==> src/rtl/robot_wheel_drive.sv <==
// robot_wheel_drive: soft-start two-wheel PWM driver with estop; define WHEEL_KICK_EN to load KICK_DUTY on start-up
module robot_wheel_drive #(
  parameter int PWM_W = 8,
  parameter int MAX_DUTY = 240,
  parameter int STEP = 16,
  parameter int RAMP_DIV = 1000,
  parameter int KICK_DUTY = 96
) (
  input  logic             clk,
  input  logic             resetn,
  input  logic             lw,
  input  logic             rw,
  input  logic             estop,
  output logic             left_pwm,
  output logic             right_pwm,
  output logic [PWM_W-1:0] left_duty,
  output logic [PWM_W-1:0] right_duty,
  output logic [1:0]       left_state,
  output logic [1:0]       right_state,
  output logic             ramp_tick
);
  localparam int DIV_W = $clog2(RAMP_DIV);
  localparam logic [DIV_W-1:0] DIV_LAST = DIV_W'(RAMP_DIV - 1);
  localparam logic [PWM_W:0] STEP_X = (PWM_W+1)'(STEP);
  localparam logic [PWM_W:0] MAX_X = (PWM_W+1)'(MAX_DUTY);
  localparam logic [PWM_W-1:0] MAX_D = PWM_W'(MAX_DUTY);
  localparam logic [PWM_W-1:0] KICK_D = PWM_W'(KICK_DUTY);
`ifdef WHEEL_KICK_EN
  localparam logic KICK_EN = 1'b1;
`else
  localparam logic KICK_EN = 1'b0;
`endif
  typedef enum logic [1:0] {IDLE, UP, CRUISE, DOWN} state_t;
  logic [DIV_W-1:0] div_cnt;
  logic [PWM_W-1:0] pwm_cnt;
  always_ff @(posedge clk) begin
    if (!resetn) begin
      div_cnt   <= '0;
      pwm_cnt   <= '0;
      ramp_tick <= 1'b0;
    end else begin
      div_cnt   <= (div_cnt == DIV_LAST) ? '0 : div_cnt + 1'b1;
      pwm_cnt   <= pwm_cnt + 1'b1;
      ramp_tick <= div_cnt == DIV_LAST;
    end
  end
  for (genvar w = 0; w < 2; w++) begin : g_wheel
    state_t           st;
    logic [PWM_W-1:0] duty, up_d, dn_d;
    logic [PWM_W:0]   up_x;
    logic             cmd, pwm;
    assign cmd  = (w == 1) ? rw : lw;
    assign up_x = {1'b0, duty} + STEP_X;
    assign up_d = (up_x >= MAX_X) ? MAX_D : up_x[PWM_W-1:0];
    assign dn_d = ({1'b0, duty} > STEP_X) ? duty - STEP_X[PWM_W-1:0] : '0;
    always_ff @(posedge clk) begin
      pwm <= resetn && (pwm_cnt < duty);
      if (!resetn || estop) begin
        st   <= IDLE;
        duty <= '0;
      end else begin
        case (st)
          IDLE: begin
            duty <= (cmd && KICK_EN) ? KICK_D : '0;
            if (cmd) st <= UP;
          end
          UP: begin
            if (!cmd) st <= DOWN;
            else if (ramp_tick) begin
              duty <= up_d;
              if (up_d == MAX_D) st <= CRUISE;
            end
          end
          CRUISE: begin
            duty <= MAX_D;
            if (!cmd) st <= DOWN;
          end
          default: begin
            if (cmd) st <= UP;
            else if (ramp_tick) begin
              duty <= dn_d;
              if (dn_d == '0) st <= IDLE;
            end
          end
        endcase
      end
    end
  end
  assign left_pwm    = g_wheel[0].pwm;
  assign right_pwm   = g_wheel[1].pwm;
  assign left_duty   = g_wheel[0].duty;
  assign right_duty  = g_wheel[1].duty;
  assign left_state  = g_wheel[0].st;
  assign right_state = g_wheel[1].st;
endmodule

==> config.mk <==
export PLATFORM = ihp-sg13g2
export DESIGN_NAME = robot_wheel_drive
export DESIGN_NICKNAME = d
export VERILOG_FILES = /design/src/rtl/robot_wheel_drive.sv
export SDC_FILE = /design/constraint.sdc
export NUM_CORES = 1
export LEC_CHECK = 0
export ABC_AREA = 1
export BUFFER_PORTS_ARGS = -buffer_cell sg13g2_buf_2
export CAP_MARGIN = 25
export CORE_AREA = 20 20 155 158
export CTS_BUF_LIST = sg13g2_buf_8 sg13g2_buf_16
export CTS_CLUSTER_DIAMETER = 120
export CTS_CLUSTER_SIZE = 5
export DETAILED_ROUTE_END_ITERATION = 16
export DIE_AREA = 0 0 175 178
export PLACE_DENSITY = 0.43
export RECOVER_POWER = 100
export SYNTH_ARGS = -nofsm -noshare
export SYNTH_HDL_FRONTEND = slang
export SYNTH_SLANG_ARGS = --single-unit
==> constraint.sdc <==
create_clock -name clk -period 1.18 [get_ports clk]
set_clock_uncertainty 0.05 [all_clocks]
set_input_delay 0.118 -clock clk [delete_from_list [all_inputs] [get_ports clk]]
set_output_delay 0.118 -clock clk [all_outputs]
set_load 0.02 [all_outputs]
; Word level (Yosys, flattened, before mapping)
; Index checks and enable logic that the tools add are counted.
; Widths: inputs -> output; s select.
[totals]
word_cells = 94
rom_bits = 0
latchBits = 0
mem_bits_rw = 0
in_bits = 5
out_inout_bits = 23
regBits = 41
mem_count = 0
[classes]
add_sub_neg = 6
n_mul = 0
n_mux = 32
shifts = 0
div_mod_pow = 0
eq_ne = 21
n_reduce_logical = 19
magnitude_cmp = 6
n_bitwise = 1
[op_table]
columns = operator, n
row1 = $mux 8, 12
row2 = $pmux 8 s3, 2
row3 = $mux 2, 16
row4 = $reduce_bool 4->1, 6
row5 = $add 8x5->9 const B, 2
row6 = $ge 9x8->1 const B, 2
row7 = $eq 8x8->1 const B, 2
row8 = $gt 8x5->1 const B, 2
row9 = $logic_not 8->1, 2
row10 = $lt 8x8->1, 2
row11 = $ne 2x2->1 const B, 8
row12 = $sub 8x5->8 const B, 2
row13 = $ne 3x3->1 const B, 4
row14 = $pmux 2 s3, 2
row15 = $reduce_and 6->1, 2
row16 = $add 10x1->10 const B, 1
row17 = $eq 10x10->1 const B, 1
row18 = $add 8x1->8 const B, 1
row19 = $ne 4x1->1 const B, 2
row20 = $reduce_and 4->1, 2
row21 = $eq 2x1->1 const B, 2
row22 = $eq 2x2->1 const B, 2
row23 = $logic_not 2->1, 2
row24 = $logic_and 1x1->1, 2
row25 = 4 further kinds, 4

; Depth between registers and ports, before layout
; Gate-level depths: netlist of run 1.
[depth]
word_depth = 8
ltp_mapped = 11
ltp_nobuf = 11

; Worst setup path after synthesis of run 1
; No wires, ideal clock.
[synth_timing]
kind = register -> register
from = register g_wheel[1].st[0] (netlist: right_state[0])
to = register g_wheel[1].st[0] (netlist: right_state[0])
period_less_slack_ns = 1.029
path_buffers = 0
stages_incl_launch_ff = 9
required_ns = 1.004
setup_time_ns = 0.126
slack_ns = 0.151
t_arrival_ns = 0.853
cell_sequence = dfrbpq_1 nor2_1 nor2_1 inv_1 nor2_1 o21ai_1 nand2_1 nand2_1 a21oi_1
[synth_between]
elab_chain_len = 3
word_cells_on_any_way = 11
cone_classes = 6 x eq/ne / 1 x mux / 4 x reduce/logical
[synth_lines]
columns = item, line_no
row1 = from (decl), 48  ; state_t st;
row2 = from (signal assigned), 59  ; st <= IDLE;
row3 = from (signal assigned), 65  ; if (cmd) st <= UP;
row4 = from (signal assigned), 68  ; if (!cmd) st <= DOWN;
row5 = $eq 2x1->1 (tied with other cells), 62  ; case (st)
row6 = $ne 3x3->1 (no source line) (tied with other cells), --
row7 = $reduce_and 6->1 (no source line), --
; Parallel ways exist; a longest one is shown, timed or not.
; A chain may end at the register's enable or synchronous reset.

; Worst setup path after layout of run 1
[layout_timing]
from = register g_wheel[1].duty[7] (netlist: right_duty[7])
to = register g_wheel[1].st[0] (netlist: right_state[0])
[layout_between]
elab_chain_len = 6
word_cells_on_any_way = 11
cone_classes = 2 x add/sub / 2 x order compare / 2 x eq/ne / 2 x mux / 3 x reduce/logical
[layout_lines]
columns = item, line_no
row1 = from (decl), 49  ; logic [PWM_W-1:0] duty, up_d, dn_d;
row2 = from (signal assigned), 64  ; duty <= (cmd && KICK_EN) ? KICK_D : '0;
row3 = from (signal assigned), 70  ; duty <= up_d;
row4 = from (signal assigned), 81  ; duty <= dn_d;
row5 = $add 8x5->9, 53  ; assign up_x = {1'b0, duty} + STEP_X;
row6 = $ge 9x8->1, 54  ; assign up_d = (up_x >= MAX_X) ? MAX_D : up_x[PWM_W-1:0];
row7 = $mux 8, 54
row8 = $eq 8x8->1, 71  ; if (up_d == MAX_D) st <= CRUISE;
row9 = $ne 3x3->1 (no source line), --
row10 = $reduce_and 6->1 (no source line) *, --
row11 = to (signal assigned), 59
row12 = to (signal assigned), 71
row13 = to (signal assigned), 76  ; if (!cmd) st <= DOWN;
; Mark *: on every way between the ends. The rest lies on a longest branch, timed or not.

==> results of run 1 <==
==> stage by stage <==
stage          setup WS, ps  std cells
2_1_floorplan           151        364
3_3_place_gp           17.8        408
3_5_place_dp           40.5        408
4_1_cts                37.9        424
5_1_grt               -14.1        428
6_report               87.3        428
==> sequential cells by signal (all words and copies together) (netlist names) <==
name	flops
div_cnt	10
left_duty	8
pwm_cnt	8
right_duty	8
left_state	2
right_state	2
left_pwm	1
ramp_tick	1
right_pwm	1
==> power by group <==
group          switching [mW]  total, mW  internal, mW
Clock                   0.408      0.987         0.578
Sequential             0.0230       1.95          1.93
Combinational           0.164      0.250        0.0857
Total                   0.595       3.19          2.59
==> per-layer routing <==
| layer | vias to the layer above | GRT usage | part of all wire | wire [um] |
|---|---|---|---|---|
| Metal2 | 931 | 0.0952 | 0.53 | 4460 |
| Metal5 | - | 0 | 0 | 0 |
| Metal4 | 0 | 0 | 0.0093 | 78 |
| Metal1 | 1237 | - | - | - |
| Metal3 | 14 | 0.0628 | 0.46 | 3810 |
==> worst reg2reg max path, stage by stage, from the launching register on <==
cell and delay (ps):
dfrbpq_1 220, inv_1 90, nor3_2 170, a21oi_1 100, o21ai_1 130, nand2_1 100, nand2_1 50, a21oi_1 50
==> area by class of cell <==
cell class	instances	share of cell area
inverter	50	0.0541
multi-input combinational	229	0.382
clock inverter	7	0.00728
sequential	41	0.385
timing repair buffer	51	0.0749
clock buffer	9	0.0406
tie	41	0.0568
==> cell usage after synthesis <==
library cell,number
and3_1,1
nor2b_1,4
nand2b_1,3
nand3_1,11
inv_4,1
a22oi_1,2
xnor2_1,3
a221oi_1,3
a21oi_2,1
a21oi_1,19
o21ai_1,18
nor3_2,2
inv_2,3
or2_1,1
nor2_1,42
nand2_1,73
nand4_1,3
inv_1,46
nor2b_2,2
nor3_1,28
buf_1,3
nor2_2,5
nand2_2,8
tiehi,1
dfrbpq_1,41
==> kinds of logic after synthesis <==
kind of cell,Yosys count
AOI/OAI and AO/OA,43
xor gates and xnor gates,3
buffers and inverters,53
DFF,41
other,1
and+or+nand+nor,183
==> worst max-delay path by stage <==
stage / from / to / slack (ps) / cells after the start
2_1_floorplan: right_state[0] / right_state[0] / 150 / 8
3_3_place_gp: right_state[1] / right_duty[5] / 20 / 9
3_5_place_dp: right_state[1] / right_duty[2] / 40 / 7
4_1_cts: right_state[1] / right_duty[2] / 40 / 7
5_1_grt: right_state[1] / right_duty[4] / -10 / 9
6_report: right_duty[7] / right_state[0] / 90 / 7
==> what timing repair did <==
item,4_1_cts,5_1_grt
endpoints found under the hold margin,0,0
endpoints found under the setup margin,0,16
setup buffers,0,4
resized for setup,0,13
==> results by group, run 1 <==
Status
  – Outcome: finished, final reports clean

Finish
  – Core Util, Final: 0.294
  – Fraction of layout cells with a size suffix above 1: 0.126
  – Multi-input logic area: 2000 sq um
  – Seq. cell area: 2010 sq um
  – Post-route cell area: 5230 sq um
  – Nets@finish: 428
  – Area delta synth->final: 22.1%
  – Commonest non-fill, non-tap cell in the layout: nand2_1
  – Layout fillers: 1,265
  – Diode count: 0
  – Most frequent cells in the layout: nand2_1 (70), inv_1 (53), tiehi (41), buf_1 (39)

STA
  – Slew @ Worst Pin: 225 ps
  – Hold Violations, Final: 0
  – Fin crit period: 1090 ps
  – Slew Limit Fails: 0
  – Final setup vio count: 0
  – Max Fclk: 0.915 GHz
  – RSZ-0062 raised after global routing: true
  – Max-fanout violation count: 0
  – Slew HR: 0.910
  – Period utilization: 0.926
  – Worst Hold Margin: 129 ps
  – Final TNS setup: 0 ps

Synthesis
  – Post-synth cell types: 25
  – Ranking of synthesized cells by area: dfrbpq_1 (47%), nand2_1 (12%), nor2_1 (7.1%)
  – Post-synthesis mux area share: 0
  – Post-synthesis simple-gate area fraction: 0.351
  – Xor/xnor share of the synthesized area: 0.0102
  – Synth Cell Area: 4290 sq um
  – Yosys synthesis warning count: 1
  – Largest family of logic cells by synthesized area: simple AND/OR/NAND/NOR gates
  – Post-Syn Area per Cell: 13.2 sq um
  – Compound-Gate Fraction of Synth Area: 0.0969
  – Register bit total from synthesis: 41
  – Synthesized netlist cell count: 324
  – Sequential share of the synthesized area: 0.469
  – Synth area leader: dfrbpq_1
  – Synth top area share: 0.469

Critical path
  – Crit path max-delay family: simple AND/OR/NAND/NOR gates
  – Worst Setup Path Type: reg2reg
  – Largest stage delay, worst path: 220 ps
  – CP max FO: 5
  – CP Cell Sequence: inv_1, nor3_2, a21oi_1, o21ai_1, nand2_1, nand2_1, a21oi_1
  – R2R depth: 7
  – Slowest CP cell: dfrbpq_1
  – Req. time, crit path: 1180 ps
  – RR Startpoint: right_duty[7]
  – CP bufs+invs: 1
  – Crit. End Element: register
  – Critical Path AT: 1090 ps
  – Reg2Reg Capture Point: right_state[0]
  – Crit start category: register
  – Reg2Reg Setup Slack: 90 ps

Clock network
  – Skew-Pair Late Insertion Delay: 180 ps
  – Clock root cell: buf_8
  – Clk sink count: 41
  – CTS tree: built
  – Worst-path clk slew: 30 ps
  – TritonCTS Buffers: 9
  – Clock tree buffer depth: 2
  – H-tree depth: 3
  – Post-CTS Hold Buffers: 0

Placed design
  – Cell Area, Placed: 4950 sq um
  – Placer Congestion: 0.482
  – Hpwl dp: 6.73 mm
  – Port Buffers: 27

Floorplanning
  – Tapcell Cnt: 0
  – FP Rows: 35
  – Initial core utilization: 0.241
  – Die width: 175 um
  – Die height: 178 um
  – IO Count: 28
  – Floorplan Core Area: 17,800 sq um
  – Die ar.: 31,200 sq um

Power and ir drop
  – Leakage Power: 789 nW
  – Tot Pwr: 3.19 mW
  – Worst IR Drop VDD: 5360 uV
  – PwrDens: 609 nW/um^2

Hold path
  – Worst Hold End: right_pwm
  – Min-Delay Path Class: in2reg
  – Hold path startpoint: resetn
  – Cell depth of the worst min-delay path: 3

Flow run
  – Number of max-cap violations: 0

Detailed routing
  – WL/cell: 19.5 um
  – Vias: 2,182
  – DRC: 0
  – Antenna viol nets, final: 0
  – DR iter-0 viols: 66
  – Vias per cell: 5.10
  – Total wire length: 8.35 mm
  – First-pass iteration count of the detailed router: 4

GRT
  – Total GRT Usage: 0.0385
  – Grt total ovfl: 0
  – Initial antenna violation count: 0
  – First-pass GRT wire length: 13.3 mm
  – Largest net degree at the start of global routing: 9
  – Vias in the first global route: 2,265
Note: power is estimated with default switching activity, not from simulation.
==> inputs of run 2 (changes only) <==
clock period = 1.3 ns   (was 1.18 ns; I/O delays follow)
==> run 2 against run 1 <==
Global-route usage barely moved. Non-clock buffer count down 16. Critical path depth grew 4. First-iteration DRC count increased by 23%. Wire length down 2.0%. Via count fell by 0.27%. Design area down 3.3%. Sequential share of layout area up 1.2 points. Final cell count is 3.7% lower. Die area is the same. Worst hold slack got worse by 2.8 ps. Setup slack improved by 49 ps.
==> results by group, run 2 (same netlist as run 1, synthesis figures left out) <==
Placed design
  – Pre-CTS WS: 168 ps (+127 ps)
  – Hpwl dp: 6.56 mm (-2.5%)
  – Port Buffers: 27 (unchanged)
  – Placer Congestion: 0.483 (+0.29%)

STA
  – Final setup vio count: 0 (unchanged)
  – Slew Limit Fails: 0 (unchanged)
  – Final TNS setup: 0 ps (unchanged)
  – Slew HR: 0.909 (-0.00182)
  – Slew @ Worst Pin: 229 ps (+4.57 ps)
  – Max-fanout violation count: 0 (unchanged)
  – Max Fclk: 0.859 GHz (-6.1%)
  – Hold Violations, Final: 0 (unchanged)
  – Post-route setup slack: 136 ps (+49.0 ps)
  – Fin crit period: 1160 ps (+71.0 ps)
  – Period utilization: 0.895 (-0.0309)
  – RSZ-0062 raised after global routing: false

Floorplanning
  – Die width: 175 um (unchanged)
  – Floorplan Core Area: 17,800 sq um (unchanged)
  – Die ar.: 31,200 sq um (unchanged)
  – Tapcell Cnt: 0 (unchanged)
  – IO Count: 28 (unchanged)
  – FP Rows: 35 (unchanged)
  – Initial core utilization: 0.241 (unchanged)
  – Die height: 178 um (unchanged)

Clock network
  – Post-CTS Hold Buffers: 0 (unchanged)
  – Worst-path clk slew: 30 ps (about the same)
  – Skew-Pair Late Insertion Delay: 180 ps (about the same)
  – H-tree depth: 3 (unchanged)
  – TritonCTS Buffers: 9 (unchanged)
  – Clock tree buffer depth: 2 (unchanged)
  – Clk sink count: 41 (unchanged)
  – Clock root cell: buf_8
  – CTS tree: built

Detailed routing
  – Antenna viol nets, final: 0 (unchanged)
  – Total wire length: 8.19 mm (-2.0%)
  – DR iter-0 viols: 81 (+23%)
  – DRC: 0 (unchanged)
  – Vias per cell: 5.28 (+3.6%)
  – First-pass iteration count of the detailed router: 4 (unchanged)
  – Vias: 2,176 (-0.27%)
  – WL/cell: 19.9 um (+1.9%)

Finish
  – Area delta synth->final: 18.1%
  – Nets@finish: 412 (-3.7%)
  – Commonest non-fill, non-tap cell in the layout: nand2_1
  – Top reg by flops: div_cnt
  – Diode count: 0 (unchanged)
  – Fraction of layout cells with a size suffix above 1: 0.0801 (-0.0461)
  – Layout fillers: 1,281 (+1.3%)
  – Max FFs per register: 10 (unchanged)
  – Most frequent cells in the layout: nand2_1 (76), inv_1 (53), nor2_1 (43), dfrbpq_1 (41), tiehi (41)

GRT
  – Total GRT Usage: 0.0380 (-0.000477)
  – Largest net degree at the start of global routing: 9 (unchanged)
  – Vias in the first global route: 2,194 (-3.1%)
  – Grt total ovfl: 0 (unchanged)
  – Initial antenna violation count: 0 (unchanged)
  – First-pass GRT wire length: 13.2 mm (-0.87%)

Status
  – Outcome: finished, final reports clean

Flow run
  – Number of max-cap violations: 0 (unchanged)

Critical path
  – Critical Path AT: 1170 ps (+80 ps)
  – CP max FO: 3 (-2)
  – Crit start category: register
  – Req. time, crit path: 1310 ps (+130 ps)
  – Crit. End Element: register
  – Worst Setup Path Type: reg2reg

Power and ir drop
  – Leakage Power: 796 nW (+0.80%)
  – PwrDens: 568 nW/um^2 (-6.8%)
  – Worst IR Drop VDD: 5330 uV (-0.50%)

Hold path
  – Min-Delay Path Class: in2reg
[run 2: final timing paths]
path | start | endpoint | slack [ps] | cells past startpoint
max | div_cnt[0] | div_cnt[9] | 140 | 11
min | resetn | left_pwm | 130 | 3
min reg2reg | div_cnt[0] | div_cnt[0] | 220 | 1
max reg2reg | div_cnt[0] | div_cnt[9] | 140 | 11
[run 2: critical path, stage by stage, from the launching register on]
cell,delay (ps)
dfrbpq_1,190
nand2_1,90
inv_4,40
nand2_1,90
nor3_2,120
nand2_1,110
nor2b_2,90
nand2_2,70
nor2b_2,80
nand2_2,60
nand2_2,30
nor2_2,20
[run 2: layout make-up]
type                       instances  area (sq um)  share of cell area
clock buffer                       9           212              0.0420
tie                               41           298              0.0588
inverter                          50           283              0.0559
clock inverter                     7          38.1             0.00753
multi-input combinational        229          1960               0.387
sequential                        41          2010               0.397
timing repair buffer              35           263              0.0520
[run 2: power breakdown]
part | internal (mW) | switching (mW)
clock network | 0.525 | 0.366
registers | 1.75 | 0.0242
logic | 0.0669 | 0.139
total | 2.34 | 0.529
[run 2: metal layers]
metal	up-vias	wire length (um)	part of all wire	GRT usage
Metal5	-	0	0	0
Metal1	1197	-	-	-
Metal4	0	189	0.023	0
Metal3	42	3830	0.47	0.0650
Metal2	937	4170	0.51	0.0900
[run 2: repair_timing]
| item | in CTS | in global routing |
|---|---|---|
| setup buffers | 0 | 0 |
| gates resized for setup | 0 | 1 |
| endpoints found under the setup margin | 0 | 1 |
[run 2: metrics by stage]
stage	utilization	std cells	cell area, sq um	hold slack (ps)	total power [mW]
finish	0.285	412	5060	127	2.87
global route	0.285	412	5060	143	3.00
CTS	0.287	412	5110	86.6	2.92
detailed placement	0.273	396	4860	224	2.00
global placement	0.273	396	4860	224	2.01
floorplan	-	364	4580	167	1.94
==> inputs of run 3 (changes only) <==
ABC_AREA = default   (was 1)
CORE_AREA = 20 20 159 162   (was 20 20 155 158)
DIE_AREA = 0 0 179 182   (was 0 0 175 178)
==> run 3 against run 2 <==
Synthesized cell count shrank 8.6%. Sequential power barely moved. Area after synthesis increased by 5.4%. Setup slack better by 15 ps. Global-route usage is 0.080 points lower. Fmax grew 1.3%. Non-clock buffer count grew 19. Critical path depth decreased by 6. Core utilization fell by 0.63 points. Critical path type unchanged. Largest cell class is now multi-input gates. Largest power group unchanged.
==> results by group, run 3 <==
STA
  – Worst Hold Margin: 138 ps (+11.4 ps)
  – Fin crit period: 1150 ps (-14.7 ps)
  – Max Fclk: 0.870 GHz (+1.3%)
  – Post-route setup slack: 151 ps (+14.7 ps)
  – Final setup vio count: 0 (unchanged)
  – RSZ-0062 raised after global routing: false
  – Slew HR: 0.913 (+0.00403)
  – Period utilization: 0.884 (-0.0113)
  – Hold Violations, Final: 0 (unchanged)
  – Final TNS setup: 0 ps (unchanged)
  – Max-fanout violation count: 0 (unchanged)
  – Slew @ Worst Pin: 219 ps (-10.1 ps)
  – Slew Limit Fails: 0 (unchanged)

Synthesis
  – Compound-Gate Fraction of Synth Area: 0.149 (+0.0524)
  – Register bit total from synthesis: 41 (unchanged)
  – Synthesized netlist cell count: 296 (-8.6%)
  – Synth Flop Type: dfrbpq_1
  – Sequential share of the synthesized area: 0.445 (-0.0241)
  – Largest family of logic cells by synthesized area: simple AND/OR/NAND/NOR gates
  – Post-synthesis mux area share: 0.00402 (+0.00402)
  – Post-Syn Area per Cell: 15.3 sq um (+15%)
  – Post-synthesis simple-gate area fraction: 0.276 (-0.0759)
  – Synth Cell Area: 4520 sq um (+5.4%)
  – Ranking of synthesized cells by area: dfrbpq_1 (44%), a21oi_1 (5.6%), nor2_1 (5.5%)
  – Top cells by count, synth: dfrbpq_1 (41), nor2_1 (34), a21oi_1 (28)
  – Most numerous cell in the Yosys netlist: dfrbpq_1
  – Xor/xnor share of the synthesized area: 0.0643 (+0.0541)
  – Synth top area share: 0.445 (-0.0241)
  – Post-synth cell types: 35 (+40%)
  – Yosys synthesis warning count: 1 (unchanged)
  – Synth area leader: dfrbpq_1

GRT
  – Initial antenna violation count: 0 (unchanged)
  – Grt total ovfl: 0 (unchanged)
  – Largest net degree at the start of global routing: 9 (unchanged)
  – Total GRT Usage: 0.0372 (-0.000800)
  – First-pass GRT wire length: 13.9 mm (+5.3%)
  – Vias in the first global route: 2,176 (-0.82%)

Finish
  – Max FFs per register: 10 (unchanged)
  – Layout fillers: 1,340 (+4.6%)
  – Commonest non-fill, non-tap cell in the layout: buf_1
  – Top reg by flops: div_cnt
  – Most frequent cells in the layout: buf_1 (50), dfrbpq_1 (41), tiehi (41), nor2_1 (34), a21oi_1 (30)
  – Diode count: 0 (unchanged)
  – Fraction of layout cells with a size suffix above 1: 0.0458 (-0.0343)
  – Nets@finish: 393 (-4.6%)
  – Area delta synth->final: 16.3%
  – Seq. cell area: 2010 sq um (unchanged)
  – Multi-input logic area: 2210 sq um (+13%)

Clock network
  – Skew-Pair Late Insertion Delay: 170 ps (about the same)
  – Post-CTS Hold Buffers: 0 (unchanged)
  – Clock root cell: buf_8
  – H-tree depth: 3 (unchanged)
  – Clock tree buffer depth: 2 (unchanged)
  – CTS tree: built
  – Post-CTS sizing: 0 (unchanged)
  – TritonCTS Buffers: 9 (unchanged)
  – Worst-path clk slew: 30 ps (about the same)
  – Clk sink count: 41 (unchanged)
  – Post-CTS Setup Bufs: 0 (unchanged)

Floorplanning
  – Die ar.: 32,600 sq um (+4.6%)
  – FP Rows: 36 (+2.9%)
  – Die width: 179 um (+2.3%)
  – IO Count: 28 (unchanged)
  – Tapcell Cnt: 0 (unchanged)
  – Initial core utilization: 0.239 (-0.00169)
  – Die height: 182 um (+2.2%)
  – Floorplan Core Area: 18,900 sq um (+6.2%)

Placed design
  – Hpwl dp: 6.76 mm (+3.0%)
  – Placer Congestion: 0.473 (-2.0%)
  – Pre-CTS WS: 167 ps (-0.909 ps)
  – Port Buffers: 27 (unchanged)

Critical path
  – Critical Path AT: 1160 ps (about the same)
  – Crit start category: register
  – CP bufs+invs: 0 (-1)
  – Largest stage delay, worst path: 240 ps (+50 ps)
  – CP Cell Sequence: or4_1, a21oi_1, a21o_1, a21oi_1, and2_1
  – CP max FO: 5 (+2)
  – Crit path max-delay family: compound AO/OA/AOI/OAI gates
  – Req. time, crit path: 1310 ps (about the same)
  – Worst Setup Path Type: reg2reg
  – Crit. End Element: register
  – Slowest CP cell: or4_1
  – Critical path's most frequent cell: a21oi_1

Flow run
  – Number of max-cap violations: 0 (unchanged)

Detailed routing
  – Vias: 2,158 (-0.83%)
  – First-pass iteration count of the detailed router: 4 (unchanged)
  – WL/cell: 21.7 um (+9.4%)
  – DRC: 0 (unchanged)
  – DR iter-0 viols: 101 (+25%)
  – Vias per cell: 5.49 (+4.0%)
  – Total wire length: 8.54 mm (+4.4%)
  – Antenna viol nets, final: 0 (unchanged)

Power and ir drop
  – Worst IR Drop VDD: 5890 uV (+10%)
  – PwrDens: 534 nW/um^2 (-5.9%)
  – Leakage Power: 859 nW (+8.0%)

Hold path
  – Min-Delay Path Class: in2reg

Status
  – Outcome: finished, final reports clean
## run 3: power by group
group	switching (mW)	internal (mW)	total, mW
Sequential	0.0256	1.75	1.77
Combinational	0.0990	0.0583	0.157
Clock	0.353	0.525	0.879
Total	0.478	2.33	2.81
## run 3: area by class of cell
class                      count  area share
clock buffer                   9      0.0404
clock inverter                 7     0.00725
inverter                      16      0.0166
multi-input combinational    225       0.421
sequential                    41       0.382
tie                           41      0.0566
timing repair buffer          54      0.0760
## run 3: kinds of logic (layout without fill, tap and decap cells)
logic type,after synthesis,after routing
AND/OR/NAND/NOR,137,137
AO/OA/AOI/OAI,67,67
flip-flops,41,41
buffers and inverters,29,86
XOR/XNOR,20,20
other,1,41
multiplexers,1,1
## run 3: final timing paths
check / depth (start not counted) / startpoint / slack, ps / endpoint
setup / recovery: 5 / right_duty[1] / 150 / right_duty[3]
hold / removal: 2 / resetn / 140 / ramp_tick
setup reg to reg: 5 / right_duty[1] / 150 / right_duty[3]
hold reg to reg: 1 / left_duty[0] / 250 / left_duty[0]
## run 3: worst reg2reg max path, stage delays in order (launching register included)
cell,delay (ps)
dfrbpq_1,200
or4_1,240
a21oi_1,120
a21o_1,150
a21oi_1,160
and2_1,120
## run 3: metal layers
metal	share of wire	global-route usage	wire length, um	vias up
Metal4	0.019	0	165	0
Metal5	0	0	0	-
Metal1	-	-	-	1197
Metal2	0.54	0.0936	4650	932
Metal3	0.44	0.0587	3730	29
## run 3: per-stage QoR
step           area, sq um  std cells  total power [mW]   util
3_5_place_dp          5060        377              1.95  0.268
6_report              5250        393              2.81  0.278
2_1_floorplan         4810        336              1.90      -
4_1_cts               5310        393              2.85  0.282
5_1_grt               5250        393              2.91  0.278
3_3_place_gp          5060        377              1.95  0.268
